**config.mk**
```make
export PLATFORM = ihp-sg13g2
export DESIGN_NAME = arbitro_mux4
export DESIGN_NICKNAME = d
export VERILOG_FILES = /design/src/rtl/arbitro_mux4.sv
export SDC_FILE = /design/constraint.sdc
export NUM_CORES = 1
export LEC_CHECK = 0
export BUFFER_PORTS_ARGS = -buffer_cell sg13g2_buf_2
export CAP_MARGIN = 20
export CORE_AREA = 18 18 81 84
export DETAILED_ROUTE_END_ITERATION = 8
export DIE_AREA = 0 0 99 102
export GPL_ROUTABILITY_DRIVEN = 1
export GPL_TIMING_DRIVEN = 1
export PLACE_DENSITY = 0.66
export SLEW_MARGIN = 20
export SYNTH_ARGS = -nofsm -noshare
export SYNTH_HDL_FRONTEND = slang
export SYNTH_SLANG_ARGS = --single-unit
```
**constraint.sdc**
```tcl
create_clock -name i_clock -period 1.85 [get_ports i_clock]
set_input_delay 0.0925 -clock i_clock [delete_from_list [all_inputs] [get_ports i_clock]]
set_output_delay 0.0925 -clock i_clock [all_outputs]
set_load 0.005 [all_outputs]
```
**src/rtl/arbitro_mux4.sv**
```systemverilog
// Round-robin owner of a shared 4:1 mux select, with bounded grant tenure.
// Latency: request sampled in IDLE -> grant/sel/busy registered one cycle later.
// Backpressure: none; a tenure ends on release, request withdrawal or timeout, then two dead cycles.
module arbitro_mux4 #(
  parameter int unsigned MAX_CYCLES = 8
) (
  input  logic       i_clock,
  input  logic       i_reset,
  input  logic [3:0] i_req,
  input  logic       i_release,
  output logic [3:0] o_grant,
  output logic [1:0] o_sel,
  output logic       o_busy
);

  // Tenure counter must be able to hold MAX_CYCLES itself.
  localparam int unsigned   CW      = $clog2(MAX_CYCLES + 1);
  localparam logic [CW-1:0] CNT_MAX = CW'(MAX_CYCLES);
  localparam logic [CW-1:0] CNT_ONE = CW'(1);

  typedef enum logic [1:0] {
    S_IDLE  = 2'd0,
    S_GRANT = 2'd1,
    S_GAP   = 2'd2
  } state_t;

  // Registered state and outputs.
  state_t        r_state;
  logic [1:0]    r_last;
  logic [1:0]    r_sel;
  logic [3:0]    r_grant;
  logic          r_busy;
  logic [CW-1:0] r_cnt;

  // Combinational next values.
  state_t        w_state_nxt;
  logic [1:0]    w_last_nxt;
  logic [1:0]    w_sel_nxt;
  logic [3:0]    w_grant_nxt;
  logic          w_busy_nxt;
  logic [CW-1:0] w_cnt_nxt;

  // Arbitration helpers.
  logic [1:0]    w_idx;
  logic [1:0]    w_win;
  logic          w_win_vld;
  logic          w_end;

  // Winner search: scan last+1, last+2, ... wrapping mod 4, so the previous owner is looked at last.
  always_comb begin
    w_idx     = 2'd0;
    w_win     = 2'd0;
    w_win_vld = 1'b0;
    for (int k = 1; k <= 4; k++) begin
      w_idx = r_last + 2'(k);
      if (!w_win_vld && i_req[w_idx]) begin
        w_win     = w_idx;
        w_win_vld = 1'b1;
      end
    end
  end

  // Any one of the three end conditions closes the tenure; overlapping ones still close it once.
  always_comb begin
    w_end = i_release | ~i_req[r_sel] | (r_cnt == CNT_MAX);
  end

  // State and output registers; reset overrides every other input in every state.
  always_ff @(posedge i_clock) begin
    if (i_reset) begin
      r_state <= S_IDLE;
      r_last  <= 2'd3;
      r_sel   <= 2'd0;
      r_grant <= 4'b0000;
      r_busy  <= 1'b0;
      r_cnt   <= '0;
    end else begin
      r_state <= w_state_nxt;
      r_last  <= w_last_nxt;
      r_sel   <= w_sel_nxt;
      r_grant <= w_grant_nxt;
      r_busy  <= w_busy_nxt;
      r_cnt   <= w_cnt_nxt;
    end
  end

  // Next-state logic: IDLE -> GRANT on any request, GRANT -> GAP at end of tenure, GAP -> IDLE always.
  always_comb begin
    w_state_nxt = r_state;
    case (r_state)
      S_IDLE: begin
        if (w_win_vld) begin
          w_state_nxt = S_GRANT;
        end
      end
      S_GRANT: begin
        if (w_end) begin
          w_state_nxt = S_GAP;
        end
      end
      S_GAP: begin
        w_state_nxt = S_IDLE;
      end
      default: begin
        w_state_nxt = S_IDLE;
      end
    endcase
  end

  // Next-output logic; sel is never cleared outside reset so the mux output stays steady in the dead cycles.
  always_comb begin
    w_last_nxt  = r_last;
    w_sel_nxt   = r_sel;
    w_grant_nxt = r_grant;
    w_busy_nxt  = r_busy;
    w_cnt_nxt   = r_cnt;
    case (r_state)
      S_IDLE: begin
        if (w_win_vld) begin
          w_grant_nxt = 4'b0001 << w_win;
          w_sel_nxt   = w_win;
          w_last_nxt  = w_win;
          w_busy_nxt  = 1'b1;
          w_cnt_nxt   = CNT_ONE;
        end else begin
          w_grant_nxt = 4'b0000;
          w_busy_nxt  = 1'b0;
          w_cnt_nxt   = '0;
        end
      end
      S_GRANT: begin
        if (w_end) begin
          w_grant_nxt = 4'b0000;
          w_busy_nxt  = 1'b0;
          w_cnt_nxt   = '0;
        end else begin
          w_cnt_nxt   = r_cnt + CNT_ONE;
        end
      end
      S_GAP: begin
        w_grant_nxt = 4'b0000;
        w_busy_nxt  = 1'b0;
        w_cnt_nxt   = '0;
      end
      default: begin
        w_grant_nxt = 4'b0000;
        w_busy_nxt  = 1'b0;
        w_cnt_nxt   = '0;
      end
    endcase
  end

  assign o_grant = r_grant;
  assign o_sel   = r_sel;
  assign o_busy  = r_busy;

endmodule

```
**ihp-sg13g2_excerpts/config.mk**
```make
# Excerpt of ihp-sg13g2/config.mk
# A value set with ?= is a default, which the design's own settings replace.
export DONT_USE_CELLS += \
sg13g2_lgcp_1 \
sg13g2_sighold \
sg13g2_slgcp_1 \
sg13g2_dfrbp_2
export IO_PLACER_V ?= Metal2
export IO_PLACER_H ?= Metal3
export CORE_MARGIN ?= 17.5
export PLACE_DENSITY ?= 0.65
export MIN_ROUTING_LAYER    ?= Metal2
export MAX_ROUTING_LAYER    ?= Metal5
```
**ihp-sg13g2_excerpts/tech.lef**
```lef
# Excerpt of ihp-sg13g2/lef/sg13g2_tech.lef
LAYER Metal2
  TYPE ROUTING ;
  DIRECTION VERTICAL ;
  PITCH 0.48 ;
  WIDTH 0.20 ;
END Metal2
LAYER Metal3
  TYPE ROUTING ;
  DIRECTION HORIZONTAL ;
  PITCH 0.42 ;
  WIDTH 0.20 ;
END Metal3
LAYER Metal4
  TYPE ROUTING ;
  DIRECTION VERTICAL ;
  PITCH 0.48 ;
  WIDTH 0.20 ;
END Metal4
LAYER Metal5
  TYPE ROUTING ;
  DIRECTION HORIZONTAL ;
  PITCH 0.42 ;
  WIDTH 0.20 ;
END Metal5
# Excerpt of ihp-sg13g2/lef/sg13g2_stdcell.lef
SITE CoreSite
  CLASS CORE ;
  SIZE 0.48 BY 3.78 ;
END CoreSite
```
**ihp-sg13g2_excerpts/setRC.tcl**
```tcl
# Excerpt of ihp-sg13g2/setRC.tcl
# Resistance in kohm and capacitance in pF, per um of wire. Final timing uses extracted values instead.
set_layer_rc -layer Metal2 -resistance 2.53519E-03 -capacitance 1.69121E-04
set_layer_rc -layer Metal3 -resistance 1.54329E-03 -capacitance 1.82832E-04
set_layer_rc -layer Metal4 -resistance 6.31424E-04 -capacitance 1.66454E-04
set_layer_rc -layer Metal5 -resistance 6.84051E-04 -capacitance 8.57431E-05
set_wire_rc -signal -resistance 2.07259E-03 -capacitance 1.73072E-04
set_wire_rc -clock -resistance 2.48603E-03 -capacitance 1.44812E-04
```
**ihp-sg13g2_excerpts/cells.lib**
```liberty
/* Excerpt of the cell library that the flow read, with its values unchanged. Cells: for some kinds
   of gate, the type with the most total area after synthesis (run 1). It also covers part of the
   worst setup path after synthesis (run 1). Delay tables are given for some arcs of that path. Of
   an arc's conditions, only those that set its delay on the path are kept. The other tables are
   samples, cut to their first index points. Everything else is left out. */
/* ihp-sg13g2/lib/sg13g2_stdcell_typ_1p20V_25C.lib */
library (sg13g2_stdcell_typ_1p20V_25C) {
  delay_model : table_lookup;
  capacitive_load_unit (1,pf);
  leakage_power_unit : "1pW";
  time_unit : "1ns";
  voltage_unit : "1V";
  nom_temperature : 25;
  nom_voltage : 1.2;
  operating_conditions (sg13g2_stdcell_typ_1p20V_25C) {
    process : 1;
    temperature : 25;
    voltage : 1.2;
  }
  lu_table_template (TIMING_DELAY_7x7ds1) {
    variable_1 : input_net_transition;
    variable_2 : total_output_net_capacitance;
  }
  power_lut_template (passive_POWER_7x1ds1) {
    variable_1 : input_transition_time;
  }
  cell (sg13g2_a21oi_1) {
    area : 9.072;
    cell_leakage_power : 114.477;
    pin (Y) {
      direction : "output";
      function : "!((A1*A2)+B1)";
      max_capacitance : 0.3;
    }
    pin (A1) {
      direction : "input";
      capacitance : 0.00301392;
      rise_capacitance : 0.00298592;
      fall_capacitance : 0.00304192;
    }
    pin (A2) {
      direction : "input";
      capacitance : 0.00304949;
      rise_capacitance : 0.00309582;
      fall_capacitance : 0.00300316;
    }
    pin (B1) {
      direction : "input";
      capacitance : 0.00287829;
      rise_capacitance : 0.0029488;
      fall_capacitance : 0.00280779;
    }
  }
  cell (sg13g2_dfrbpq_1) {
    area : 48.9888;
    cell_leakage_power : 510.516;
    pin (Q) {
      direction : "output";
      function : "IQ";
      max_capacitance : 0.3;
      timing () {
        related_pin : "CLK";
        timing_sense : non_unate;
        timing_type : rising_edge;
        cell_fall (TIMING_DELAY_7x7ds1) {
          index_1 ("0.0186, 0.0966, 0.174, 0.3294, 0.6408, 1.263, 2.5074");
          index_2 ("0.001, 0.0234, 0.039, 0.0648, 0.108, 0.18, 0.3");
          values ( \
            "0.154285, 0.209118, 0.243731, 0.300859, 0.396453, 0.555453, 0.820278", \
            "0.191894, 0.246853, 0.281603, 0.338701, 0.434144, 0.593605, 0.857955", \
            "0.217177, 0.272107, 0.306819, 0.363899, 0.459339, 0.618299, 0.883161", \
            "0.253708, 0.308658, 0.343414, 0.400468, 0.495945, 0.654813, 0.919667", \
            "0.304544, 0.359502, 0.394272, 0.451322, 0.546755, 0.705678, 0.97054", \
            "0.373717, 0.428682, 0.463415, 0.520528, 0.615938, 0.774976, 1.03977", \
            "0.460282, 0.51517, 0.549932, 0.607023, 0.702482, 0.861511, 1.12629" \
          );
        }
      }
    }
    pin (CLK) {
      direction : "input";
      capacitance : 0.00276968;
      rise_capacitance : 0.00296935;
      fall_capacitance : 0.00253673;
      internal_power () {
        rise_power (passive_POWER_7x1ds1) {
          index_1 ("0.0186, 0.0966, 0.174");
          values ( \
            "0.0110468, 0.0106605, 0.0106869" \
          );
        }
      }
    }
    pin (D) {
      direction : "input";
      capacitance : 0.00141962;
      rise_capacitance : 0.00140953;
      fall_capacitance : 0.00142972;
    }
    pin (RESET_B) {
      direction : "input";
      capacitance : 0.00508666;
      rise_capacitance : 0.00509659;
      fall_capacitance : 0.00507838;
    }
    ff (IQ,IQN) {
      clear : "RESET_B'";
      clocked_on : "CLK";
      next_state : "D";
    }
  }
  cell (sg13g2_mux4_1) {
    area : 38.1024;
    pin (X) {
      direction : "output";
      function : "(A0*(!S0*!S1))+(A1*(S0*!S1))+(A2*(!S0*S1))+(A3*(S0*S1))";
      max_capacitance : 0.3;
      timing () {
        related_pin : "S0";
        timing_sense : negative_unate;
        timing_type : combinational;
        when : "(A2 * !A3 * S1)";
        cell_rise (TIMING_DELAY_7x7ds1) {
          index_1 ("0.0186, 0.0966, 0.174, 0.3294, 0.6408, 1.263, 2.5074");
          index_2 ("0.001, 0.0234, 0.039, 0.0648, 0.108, 0.18, 0.3");
          values ( \
            "0.175779, 0.256402, 0.301511, 0.373926, 0.494211, 0.694209, 1.02728", \
            "0.21308, 0.294029, 0.338883, 0.411314, 0.532334, 0.731548, 1.06431", \
            "0.238237, 0.318773, 0.363891, 0.436381, 0.556708, 0.756573, 1.09035", \
            "0.275811, 0.356416, 0.401294, 0.473722, 0.594029, 0.793962, 1.12679", \
            "0.329027, 0.40965, 0.454814, 0.527097, 0.647316, 0.847113, 1.1798", \
            "0.400326, 0.482234, 0.526959, 0.59931, 0.719753, 0.919616, 1.25221", \
            "0.490342, 0.573973, 0.618512, 0.691125, 0.811876, 1.01172, 1.34459" \
          );
        }
      }
    }
    pin (A0) {
      direction : "input";
      capacitance : 0.0027824;
      rise_capacitance : 0.00282588;
      fall_capacitance : 0.00273892;
    }
    pin (A1) {
      direction : "input";
      capacitance : 0.00275974;
      rise_capacitance : 0.00280055;
      fall_capacitance : 0.00271894;
    }
    pin (A2) {
      direction : "input";
      capacitance : 0.00278105;
      rise_capacitance : 0.0028228;
      fall_capacitance : 0.0027393;
    }
    pin (A3) {
      direction : "input";
      capacitance : 0.00284281;
      rise_capacitance : 0.00288339;
      fall_capacitance : 0.00280222;
    }
    pin (S0) {
      direction : "input";
      capacitance : 0.00824878;
      rise_capacitance : 0.00983066;
      fall_capacitance : 0.0066669;
    }
    pin (S1) {
      direction : "input";
      capacitance : 0.00501805;
      rise_capacitance : 0.0050733;
      fall_capacitance : 0.0049628;
    }
  }
  cell (sg13g2_nand2_1) {
    area : 7.2576;
    cell_leakage_power : 81.2456;
    pin (Y) {
      direction : "output";
      function : "!(A*B)";
      max_capacitance : 0.3;
    }
    pin (A) {
      direction : "input";
      capacitance : 0.00288593;
      rise_capacitance : 0.00292764;
      fall_capacitance : 0.00284422;
    }
    pin (B) {
      direction : "input";
      capacitance : 0.00297812;
      rise_capacitance : 0.00309603;
      fall_capacitance : 0.0028602;
    }
  }
  cell (sg13g2_nor2_1) {
    area : 7.2576;
    cell_leakage_power : 82.9235;
    pin (Y) {
      direction : "output";
      function : "!(A+B)";
      max_capacitance : 0.3;
    }
    pin (A) {
      direction : "input";
      capacitance : 0.00304068;
      rise_capacitance : 0.00301218;
      fall_capacitance : 0.00306918;
    }
    pin (B) {
      direction : "input";
      capacitance : 0.00291906;
      rise_capacitance : 0.00299277;
      fall_capacitance : 0.00284534;
    }
  }
  cell (sg13g2_o21ai_1) {
    area : 9.072;
    cell_leakage_power : 126.64;
    pin (Y) {
      direction : "output";
      function : "!((A1+A2)*B1)";
      max_capacitance : 0.3;
    }
    pin (A1) {
      direction : "input";
      capacitance : 0.00337155;
      rise_capacitance : 0.00346418;
      fall_capacitance : 0.00327892;
    }
    pin (A2) {
      direction : "input";
      capacitance : 0.0033406;
      rise_capacitance : 0.00352754;
      fall_capacitance : 0.00315366;
    }
    pin (B1) {
      direction : "input";
      capacitance : 0.00320963;
      rise_capacitance : 0.00329962;
      fall_capacitance : 0.00311964;
    }
  }
}
```
Use of the excerpt's cells after synthesis (run 1)
{"cell": "dfrbpq_1", "n": 15, "area_um2": 734.8}
{"cell": "a21oi_1", "n": 7, "area_um2": 63.5}
{"cell": "o21ai_1", "n": 7, "area_um2": 63.5}
{"cell": "nand2_1", "n": 6, "area_um2": 43.5}
{"cell": "nor2_1", "n": 6, "area_um2": 43.5}
{"cell": "mux4_1", "n": 1, "area_um2": 38.1}
{"cell": "types not in the excerpt (23)", "n": 48, "area_um2": 506.2}
{"cell": "total", "n": 90, "area_um2": 1493.2}

Worst setup path after synthesis (run 1), arc by arc
OpenSTA, ideal clock, no wires.
{"block": "synth_path_start", "kind": "register -> register", "launch_clock_arrival_ns": 0.0000}
{"cell": "dfrbpq_1", "arc": "CLK -> Q", "edges": "rise -> fall", "input_transition_ns": 0.0000, "output_load_pF": 0.0145, "arc_delay_ns": 0.1784}
{"cell": "mux4_1", "arc": "S0 -> X", "edges": "fall -> rise", "input_transition_ns": 0.0532, "output_load_pF": 0.0027, "arc_delay_ns": 0.1986}
{"cell": "nor2b_2", "arc": "B_N -> Y", "edges": "rise -> rise", "input_transition_ns": 0.0344, "output_load_pF": 0.0240, "arc_delay_ns": 0.1542}
{"cell": "nand3_1", "arc": "A -> Y", "edges": "rise -> fall", "input_transition_ns": 0.1156, "output_load_pF": 0.0121, "arc_delay_ns": 0.1492}
{"cell": "o21ai_1", "arc": "A2 -> Y", "edges": "fall -> rise", "input_transition_ns": 0.1336, "output_load_pF": 0.0014, "arc_delay_ns": 0.1009}
{"block": "synth_path_end", "arrival_ns": 0.7812, "required_ns": 1.7182, "path_slack_ns": 0.9370}

==> flow_summary_export.csv, run 1 <==
group,metric,value,unit
synth,synth_area_leader_cell,"dfrbpq_1",
route,viasPerCell,5.64,
cts,clk_pin_slew,60,ps
critical_path,cp-start-kind,"register",
critical_path,cp_max_fo,8,
global_route,grt_pass1_wl,4.34,mm
power_and_ir_drop,powerDensity,425,nW/um^2
route,vias,688,
placement,gp_congestion,0.473,
synth,synth_common_cells,"15 x dfrbpq_1, 7 x a21oi_1, 7 x o21ai_1",
die,initial_utilization,37.2,%
cts,cts_buffers,5,
cts,cts_resized,0,
synth,yosysMostFrequentCell,"dfrbpq_1",
cts,root_buffer,"buf_2",
power_and_ir_drop,p_total,0.743,mW
synth,synth_compound_area_share,12.8,%
sta,rsz0062_at_grt,"no",
route,ant_nets,0,
sta,drv_fanout,0,
sta,clock_skew,11.1,ps
synth,ys_top_cells_by_area,"dfrbpq_1 49%, a21oi_1 4.3%, o21ai_1 4.3%, nand2_1 2.9%, nand4_1 2.9%",
synth,synth.cell_area,1490,um^2
sta,max_freq,0.999,GHz
synth,synth_warnings,1,
critical_path,critical_path_required,1910,ps
finish,design_area,1750,um^2
route,drtIter0Drc,70,
synth,synth-seq-cells,15,
critical_path,worstSetupPathType,"reg -> reg",
cts,cts_buffer_depth,2,
synth,synth-xor-area-share,2.92,%
finish,nNetsFinal,130,
sta,setup_viol,0,
die,fp.dieW,99,um
placement,placed_area,1700,um^2
sta,tightest_slew,278,ps
cts,cts_hold_buf,0,
finish,drive_gt1_share,16.4,%
critical_path,endpoint_kind,"register",
sta,min_period,1000,ps
run,cap_violations,0,
sta,timing.hold.ws,73.9,ps
die,rows,17,
synth,synthDominantCellAreaShare,49.2,%
power_and_ir_drop,total_leakage_power,144,nW
synth,synth.avg_cell_area,16.6,um^2
die,die_h,102,um
route,post_drt_wl_per_cell,21.5,um
global_route,antenna_found_initial,0,
synth,synth_cell_types,29,
power_and_ir_drop,ir_worst_vdd,2.94,mV
critical_path,worstPathCellList,"mux4_1, nor2b_2, nand3_1, o21ai_1",
route,drc,0,
cts,cts_setup_buffers,0,
finish,area_delta_synth_final,17.1,%
global_route,gr-usage-all-layers,4.12,%
sta,slew_violations,0,
synth,synthMuxAreaShare,3.77,%
die,core-area,4010,um^2
die,tap_cells,0,
route,first_pass_iters,4,
sta,fin_tns_setup,0,ps
route,drt_wl_total,2.62,mm
cts,cts.sinks,15,
finish,num_antenna_cells,0,
critical_path,crit_arrival,1060,ps
global_route,grt_pass1_vias,739,
global_route,grt_max_degree,9,
synth,synth_seq_area_share,49.2,%
synth,yosys.area_share.simple,27.2,%
placement,hpwlAfterDp,2.02,mm
status,outcome,"complete, no violations",
hold_path,hold_class,"in -> reg",
sta,fin_crit_sh,54.1,%
die,io_pins,14,
global_route,grt.overflow.total,0,
cts,h-tree-depth,2,
synth,synthCells,90,
cts,clk_latency,190,ps
finish,fillerInstances,265,
synth,synth_comb_area_leader,"simple AND/OR/NAND/NOR gates",
sta,slew_headroom,88.9,%
critical_path,slowest_delay,200,ps
critical_path,slowest_stage,"dfrbpq_1",
die,die_area,10100,um^2
placement,io_buffers,13,
cts,tritoncts,"done",
sta,finalHoldViolations,0,
finish,register_area,735,um^2
synth,synth_ff_type,"dfrbpq_1",
finish,multi_input_area,697,um^2
registers in the layout, indices dropped and copies added, names as in the netlist:
| register | count |
|---|---|
| o_busy | 1 |
| o_grant | 4 |
| o_sel | 2 |
| r_cnt | 4 |
| r_last | 2 |
| r_state | 2 |
routing by layer:
metal / vias up / GRT usage [%] / wire length [um]
Metal3: 11 / 6.58 / 1110
Metal4: 0 / 0 / 60
Metal5: - / 0 / 0
Metal2: 299 / 10.2 / 1450
Metal1: 378 / - / -
power breakdown:
| part | internal, mW | switching (mW) |
|---|---|---|
| sequential | 0.479 | 0.0183 |
| combinational | 0.0557 | 0.0635 |
| clock | 0.0550 | 0.0721 |
| total | 0.589 | 0.154 |
layout make-up:
type	instances	area share (%)
Clock inverter	1	0.311
Tie cell	15	6.22
Clock buffer	5	2.59
Inverter	6	1.87
Multi-Input combinational cell	66	39.8
Sequential cell	15	42.0
Timing Repair Buffer	14	7.16
path summary, 6_finish.rpt:
kind	slack (ps)	depth (start not counted)	start	end
worst min-delay path	70	2	i_reset	o_sel[1]$_SDFFE_PP0P_
worst max register to register	850	4	o_sel[0]$_SDFFE_PP0P_	o_busy$_SDFFE_PP0P_
worst max-delay path	850	4	o_sel[0]$_SDFFE_PP0P_	o_busy$_SDFFE_PP0P_
worst min register to register	290	2	o_grant[2]$_SDFFE_PP0P_	o_grant[2]$_SDFFE_PP0P_
worst max-delay path, delay by kind of cell (launching register included):
kind,cells,cell delay (ps)
AO/OA/AOI/OAI,1,120
flip-flops,1,200
multiplexers,1,200
AND/OR/NAND/NOR,2,360
through the flow:
stage	util, %	worst slack [ps]	instances
2_1_floorplan	-	937	104
3_3_place_gp	42.4	877	116
3_5_place_dp	42.4	825	116
4_1_cts	43.6	824	122
5_1_grt	43.6	731	122
6_report	43.6	849	122
logic make-up after synthesis:
group | after synthesis
xor gates and xnor gates | 3
AOI/OAI and AO/OA | 19
DFF | 15
and+or+nand+nor | 42
buffers and inverters | 8
muxes | 2
other | 1
placed cells by master, fill, tap and decap left out, drive strengths merged, types with 4 or more instances in the layout:
| master | synthesis | final |
|---|---|---|
| nand3 | 4 | 4 |
| tiehi | 1 | 15 |
| inv | 6 | 7 |
| nor2 | 7 | 7 |
| o21ai | 7 | 7 |
| dfrbpq | 15 | 15 |
| buf | 2 | 19 |
| a21oi | 7 | 7 |
| nand2 | 6 | 6 |
| nand4 | 4 | 4 |
| or2 | 4 | 4 |
Power figures use the tool's default switching activity.
==> run 2, diff against run 1 <==
clock period = 0.97 ns   (was 1.85 ns; I/O delays follow)
==> run 2 against run 1 <==
Die area unchanged. Hold slack about the same. Sequential power increased by 92%. Clock power increased by 91%. Global-route usage increased by 0.20 points. Final cell count increased by 6.6%. Clock skew decreased by 4.6 ps. Register-to-register slack got worse by 800 ps. Combinational power increased by 110%. Maximum frequency increased by 8.6%. Via count increased by 10%. Sequential cell count unchanged. Critical endpoint is now o_grant[3]$_SDFFE_PP0P_. Largest cell class unchanged.
==> flow_summary_export.csv, run 2 (synthesized netlist as in run 1, its figures left out) <==
group,metric,value,unit
critical_path,cp_top_family,"compound AO/OA/AOI/OAI gates",
power_and_ir_drop,switching_share,20.9,%
finish,area_delta_synth_final,22.4,%
placement,hpwlAfterDp,2.11,mm
die,rows,17,
global_route,grt_max_degree,9,
power_and_ir_drop,intPower,1.14,mW
critical_path,cp-start-kind,"register",
critical_path,slowest_delay,220,ps
route,drtIter0Drc,173,
global_route,grt_pass1_wl,4.60,mm
die,initial_utilization,37.2,%
cts,cts_buffer_depth,2,
global_route,gr-usage-all-layers,4.32,%
die,tap_cells,0,
route,ant_nets,0,
cts,root_buffer,"buf_2",
sta,slew_headroom,92.9,%
cts,clk_latency,190,ps
finish,layout.cells.non_filler,130,
sta,drv_fanout,0,
status,outcome,"complete, no violations",
critical_path,slowest_stage,"dfrbpq_2",
placement,placed_area,1730,um^2
placement,io_buffers,13,
cts,cts_buffers,5,
placement,gp_congestion,0.494,
power_and_ir_drop,p_switching,0.303,mW
sta,min_period,921,ps
route,post_drt_wl_per_cell,21.1,um
die,core-area,4010,um^2
finish,drive_gt1_share,20.8,%
power_and_ir_drop,total_leakage_power,141,nW
cts,h-tree-depth,2,
route,viasPerCell,5.82,
sta,finalWorstSetupSlack,48.7,ps
sta,slew_violations,0,
critical_path,critical_path_required,1040,ps
sta,tightest_slew,178,ps
cts,cts.sinks,15,
global_route,antenna_found_initial,0,
sta,clock_skew,6.54,ps
critical_path,cp_max_fo,7,
sta,finalHoldViolations,0,
sta,max_freq,1.09,GHz
finish,final_common_cell,"buf_2",
finish,final_cell_mix,"21 x buf_2, 15 x tiehi, 13 x dfrbpq_1",
finish,nNetsFinal,138,
run,cap_violations,0,
die,die_area,10100,um^2
power_and_ir_drop,p_total,1.45,mW
sta,setup_viol,0,
route,first_pass_iters,4,
power_and_ir_drop,power_frac_comb,17.2,%
critical_path,worstSetupPathType,"reg -> reg",
route,drt_wl_total,2.75,mm
die,io_pins,14,
critical_path,worstPathCellList,"nand2b_1, a21o_1, a221oi_1, buf_2, o21ai_1",
route,vias,757,
hold_path,hold_class,"in -> reg",
sta,fin_crit_sh,95.0,%
route,drc,0,
power_and_ir_drop,ir_worst_vdd,5.70,mV
critical_path,endpoint_kind,"register",
finish,design_area,1830,um^2
power_and_ir_drop,clkPwrFrac,16.8,%
power_and_ir_drop,seq_power_share,66.1,%
critical_path,crit_arrival,1000,ps
placement,post-place-ws,-40.1,ps
die,fp.dieW,99,um
cts,clk_pin_slew,50,ps
placement,placedCellCount,121,
die,die_h,102,um
global_route,grt_pass1_vias,769,
cts,tritoncts,"done",
critical_path,cp.buffers_inverters,1,
finish,num_antenna_cells,0,
power_and_ir_drop,powerDensity,791,nW/um^2
global_route,grt.overflow.total,0,
[run 2: cell types whose count changed in the layout (fill, tap and decap cells not counted)]
cell and change:
nor2_1 -1, dfrbpq_2 +2, buf_1 +4, buf_4 +1, nor2_2 +1, dfrbpq_1 -2, buf_2 +3
[run 2: worst reg2reg max path, stage delays in order, from the launching register on]
cell	delay [ps]
dfrbpq_2	220
nand2b_1	120
a21o_1	130
a221oi_1	140
buf_2	130
o21ai_1	70
[run 2: metrics by stage]
stage	hold WS (ps)	util, %	TNS, ps
floorplan	196	-	0
global placement	265	43.3	-32.3
detailed placement	267	43.3	-99.3
CTS	65.4	44.8	0
global route	60.7	45.6	-1.32
finish	73.9	45.6	0
[run 2: layout make-up]
cell class | instances | area (um^2)
Fill cell | 260 | 2180
Sequential cell | 15 | 738
Multi-Input combinational cell | 66 | 700
Timing Repair Buffer | 22 | 196
Tie cell | 15 | 109
Clock buffer | 5 | 45.4
Inverter | 6 | 32.7
Clock inverter | 1 | 5.44
[run 2: final timing paths]
kind	from	to	slack [ps]	cells past startpoint
worst max-delay path	r_last[1]$_SDFFE_PP1P_	o_grant[3]$_SDFFE_PP0P_	50	5
worst min register to register	o_grant[0]$_SDFFE_PP0P_	o_grant[0]$_SDFFE_PP0P_	290	2
worst min-delay path	i_reset	r_cnt[0]$_SDFF_PP0_	70	3
worst max register to register	r_last[1]$_SDFFE_PP1P_	o_grant[3]$_SDFFE_PP0P_	50	5
[run 2: routing by layer]
| layer | vias up | wire [um] | global-route usage, % | part of all wire, % |
|---|---|---|---|---|
| Metal5 | - | 0 | 0 | 0 |
| Metal4 | 0 | 111 | 0 | 4.0 |
| Metal2 | 338 | 1580 | 11.9 | 57 |
| Metal1 | 394 | - | - | - |
| Metal3 | 25 | 1060 | 5.98 | 38 |
[run 2: repair_timing]
item,4_1_cts,5_1_grt
pin swaps,1,3
gates resized for setup,0,5
endpoints found under the setup margin,4,9
setup buffers,1,2
hold buffers,0,0
[run 2: power groups by stage]
stage / sequential (mW) / combinational (mW) / clock [mW]
final: 0.955 / 0.248 / 0.242
after global routing: 0.960 / 0.281 / 0.282
after CTS: 0.949 / 0.241 / 0.254
after detailed placement: 0.961 / 0.235 / 0
after global placement: 0.958 / 0.232 / 0
after floorplan: 0.953 / 0.155 / 0
==> run 3, diff against run 2 <==
ABC_CLOCK_PERIOD_IN_PS = 970   (was unset)
PLACE_DENSITY = unset   (was 0.66)
PLACE_DENSITY_LB_ADDON = 0.1   (was unset)
==> run 3 against run 2 <==
Clock power fell by 2%. Sequential share of layout area fell by 0.16 points. Design area rose by 0.40%. Power fell by 0.30%.
==> flow_summary_export.csv, run 3 (synthesized netlist as in run 1, its figures left out) <==
group,metric,value,unit
critical_path,startpoint,"o_sel[0]$_SDFFE_PP0P_",
power_and_ir_drop,switching_share,20.4,%
route,drt_wl_total,2.66,mm
global_route,gr-usage-all-layers,4.10,%
critical_path,rr_endpoint,"o_busy$_SDFFE_PP0P_",
route,first_pass_iters,4,
sta,setup_viol,0,
cts,cts_buffers,5,
sta,finalHoldViolations,0,
placement,io_buffers,13,
power_and_ir_drop,powerDensity,786,nW/um^2
cts,root_buffer,"buf_2",
finish,final_cell_mix,"20 x buf_2, 15 x tiehi, 13 x dfrbpq_1",
sta,slew_violations,0,
finish,drive_gt1_share,19.1,%
run,cap_violations,0,
global_route,grt_pass1_vias,692,
hold_path,hold_class,"in -> reg",
die,die_h,102,um
cts,h-tree-depth,2,
sta,tightest_slew,167,ps
finish,nNetsFinal,139,
global_route,grt_pass1_wl,4.25,mm
critical_path,crit_path_end,"o_busy$_SDFFE_PP0P_",
die,fp.dieW,99,um
cts,cts.sinks,15,
global_route,grt_max_degree,8,
route,vias,691,
die,rows,17,
cts,clk_pin_slew,40,ps
route,viasPerCell,5.27,
finish,final_common_cell,"buf_2",
sta,min_period,925,ps
placement,gp_congestion,0.466,
critical_path,rr_startpoint,"o_sel[0]$_SDFFE_PP0P_",
placement,hpwlAfterDp,2.08,mm
power_and_ir_drop,p_switching,0.293,mW
sta,clock_skew,3.43,ps
power_and_ir_drop,p_total,1.44,mW
die,core-area,4010,um^2
sta,max_freq,1.08,GHz
critical_path,crit_arrival,980,ps
route,drc,0,
critical_path,cp-start-kind,"register",
critical_path,r2r_cells,4,
route,post_drt_wl_per_cell,20.3,um
power_and_ir_drop,seq_power_share,65.8,%
cts,tritoncts,"done",
sta,slew_headroom,93.3,%
power_and_ir_drop,ir_worst_vdd,5.48,mV
cts,cts_buffer_depth,2,
route,ant_nets,0,
global_route,antenna_found_initial,0,
finish,area_delta_synth_final,22.8,%
power_and_ir_drop,power_frac_comb,17.8,%
critical_path,endpoint_kind,"register",
die,initial_utilization,37.2,%
power_and_ir_drop,intPower,1.15,mW
sta,drv_fanout,0,
global_route,grt.overflow.total,0,
power_and_ir_drop,clkPwrFrac,16.4,%
sta,rsz0062_at_grt,"yes",
finish,fin_util,45.7,%
critical_path,critical_path_required,1020,ps
die,die_area,10100,um^2
cts,clk_latency,180,ps
power_and_ir_drop,total_leakage_power,142,nW
route,drtIter0Drc,73,
finish,num_antenna_cells,0,
die,tap_cells,0,
sta,fin_crit_sh,95.4,%
critical_path,cp_max_fo,4,
status,outcome,"complete, no violations",
critical_path,r2r_slack,40,ps
die,io_pins,14,
critical_path,worstSetupPathType,"reg -> reg",
==> run 3: worst min path at each step <==
stage,startpoint,to,slack (ps),cells after the start
floorplan,i_release,r_cnt[1]$_SDFF_PP0_,200,2
global placement,i_reset,o_sel[0]$_SDFFE_PP0P_,190,2
detailed placement,i_reset,o_sel[0]$_SDFFE_PP0P_,190,2
CTS,i_reset,r_cnt[0]$_SDFF_PP0_,80,3
global route,i_reset,r_cnt[0]$_SDFF_PP0_,80,3
finish,i_reset,r_cnt[0]$_SDFF_PP0_,90,3
==> run 3: what timing repair did <==
action	CTS	global route
setup endpoints to repair	2	11
setup buffers	2	1
endpoints found under the hold margin	2	0
gates resized for setup	0	5
pin swaps	0	4
hold buffers	1	0
==> run 3: critical path, cell delays in order, from the launching register on <==
cell and delay (ps):
dfrbpq_2 190, mux4_1 190, nor2b_2 130, nand3_1 170
o21ai_1 110
==> run 3: layout make-up <==
| cell class | instances | area, um^2 |
|---|---|---|
| inverter | 6 | 32.7 |
| clock buffer | 5 | 45.4 |
| tie | 15 | 109 |
| multi-input combinational | 66 | 700 |
| timing repair buffer | 23 | 203 |
| fill | 251 | 2180 |
| clock inverter | 1 | 5.44 |
| sequential | 15 | 738 |
==> run 3: through the flow <==
stage                     setup TNS, ps  cell area (um^2)  hold slack, ps  worst slack, ps  std cells
final                                 0              1830            94.4             44.5        131
after global placement                0              1730             190             38.8        121
after detailed placement          -5.35              1730             193            -5.35        121
after global routing               -101              1830            82.6            -35.8        131
after CTS                             0              1820            84.6             12.4        130
after floorplan                       0              1590             196             57.0        104
==> run 3: power groups by stage <==
stage / registers, mW / clock network (mW) / logic [mW]
floorplan: 0.953 / 0 / 0.155
global route: 0.954 / 0.285 / 0.286
CTS: 0.946 / 0.253 / 0.249
global placement: 0.957 / 0 / 0.241
finish: 0.948 / 0.237 / 0.256
detailed placement: 0.958 / 0 / 0.241
==> run 3: routing by layer <==
layer | routed length [um] | global-route usage (%) | vias to the layer above
Metal1 | - | - | 398
Metal2 | 1660 | 11.1 | 282
Metal3 | 953 | 5.83 | 11
Metal4 | 43 | 0 | 0
Metal5 | 0 | 0 | -
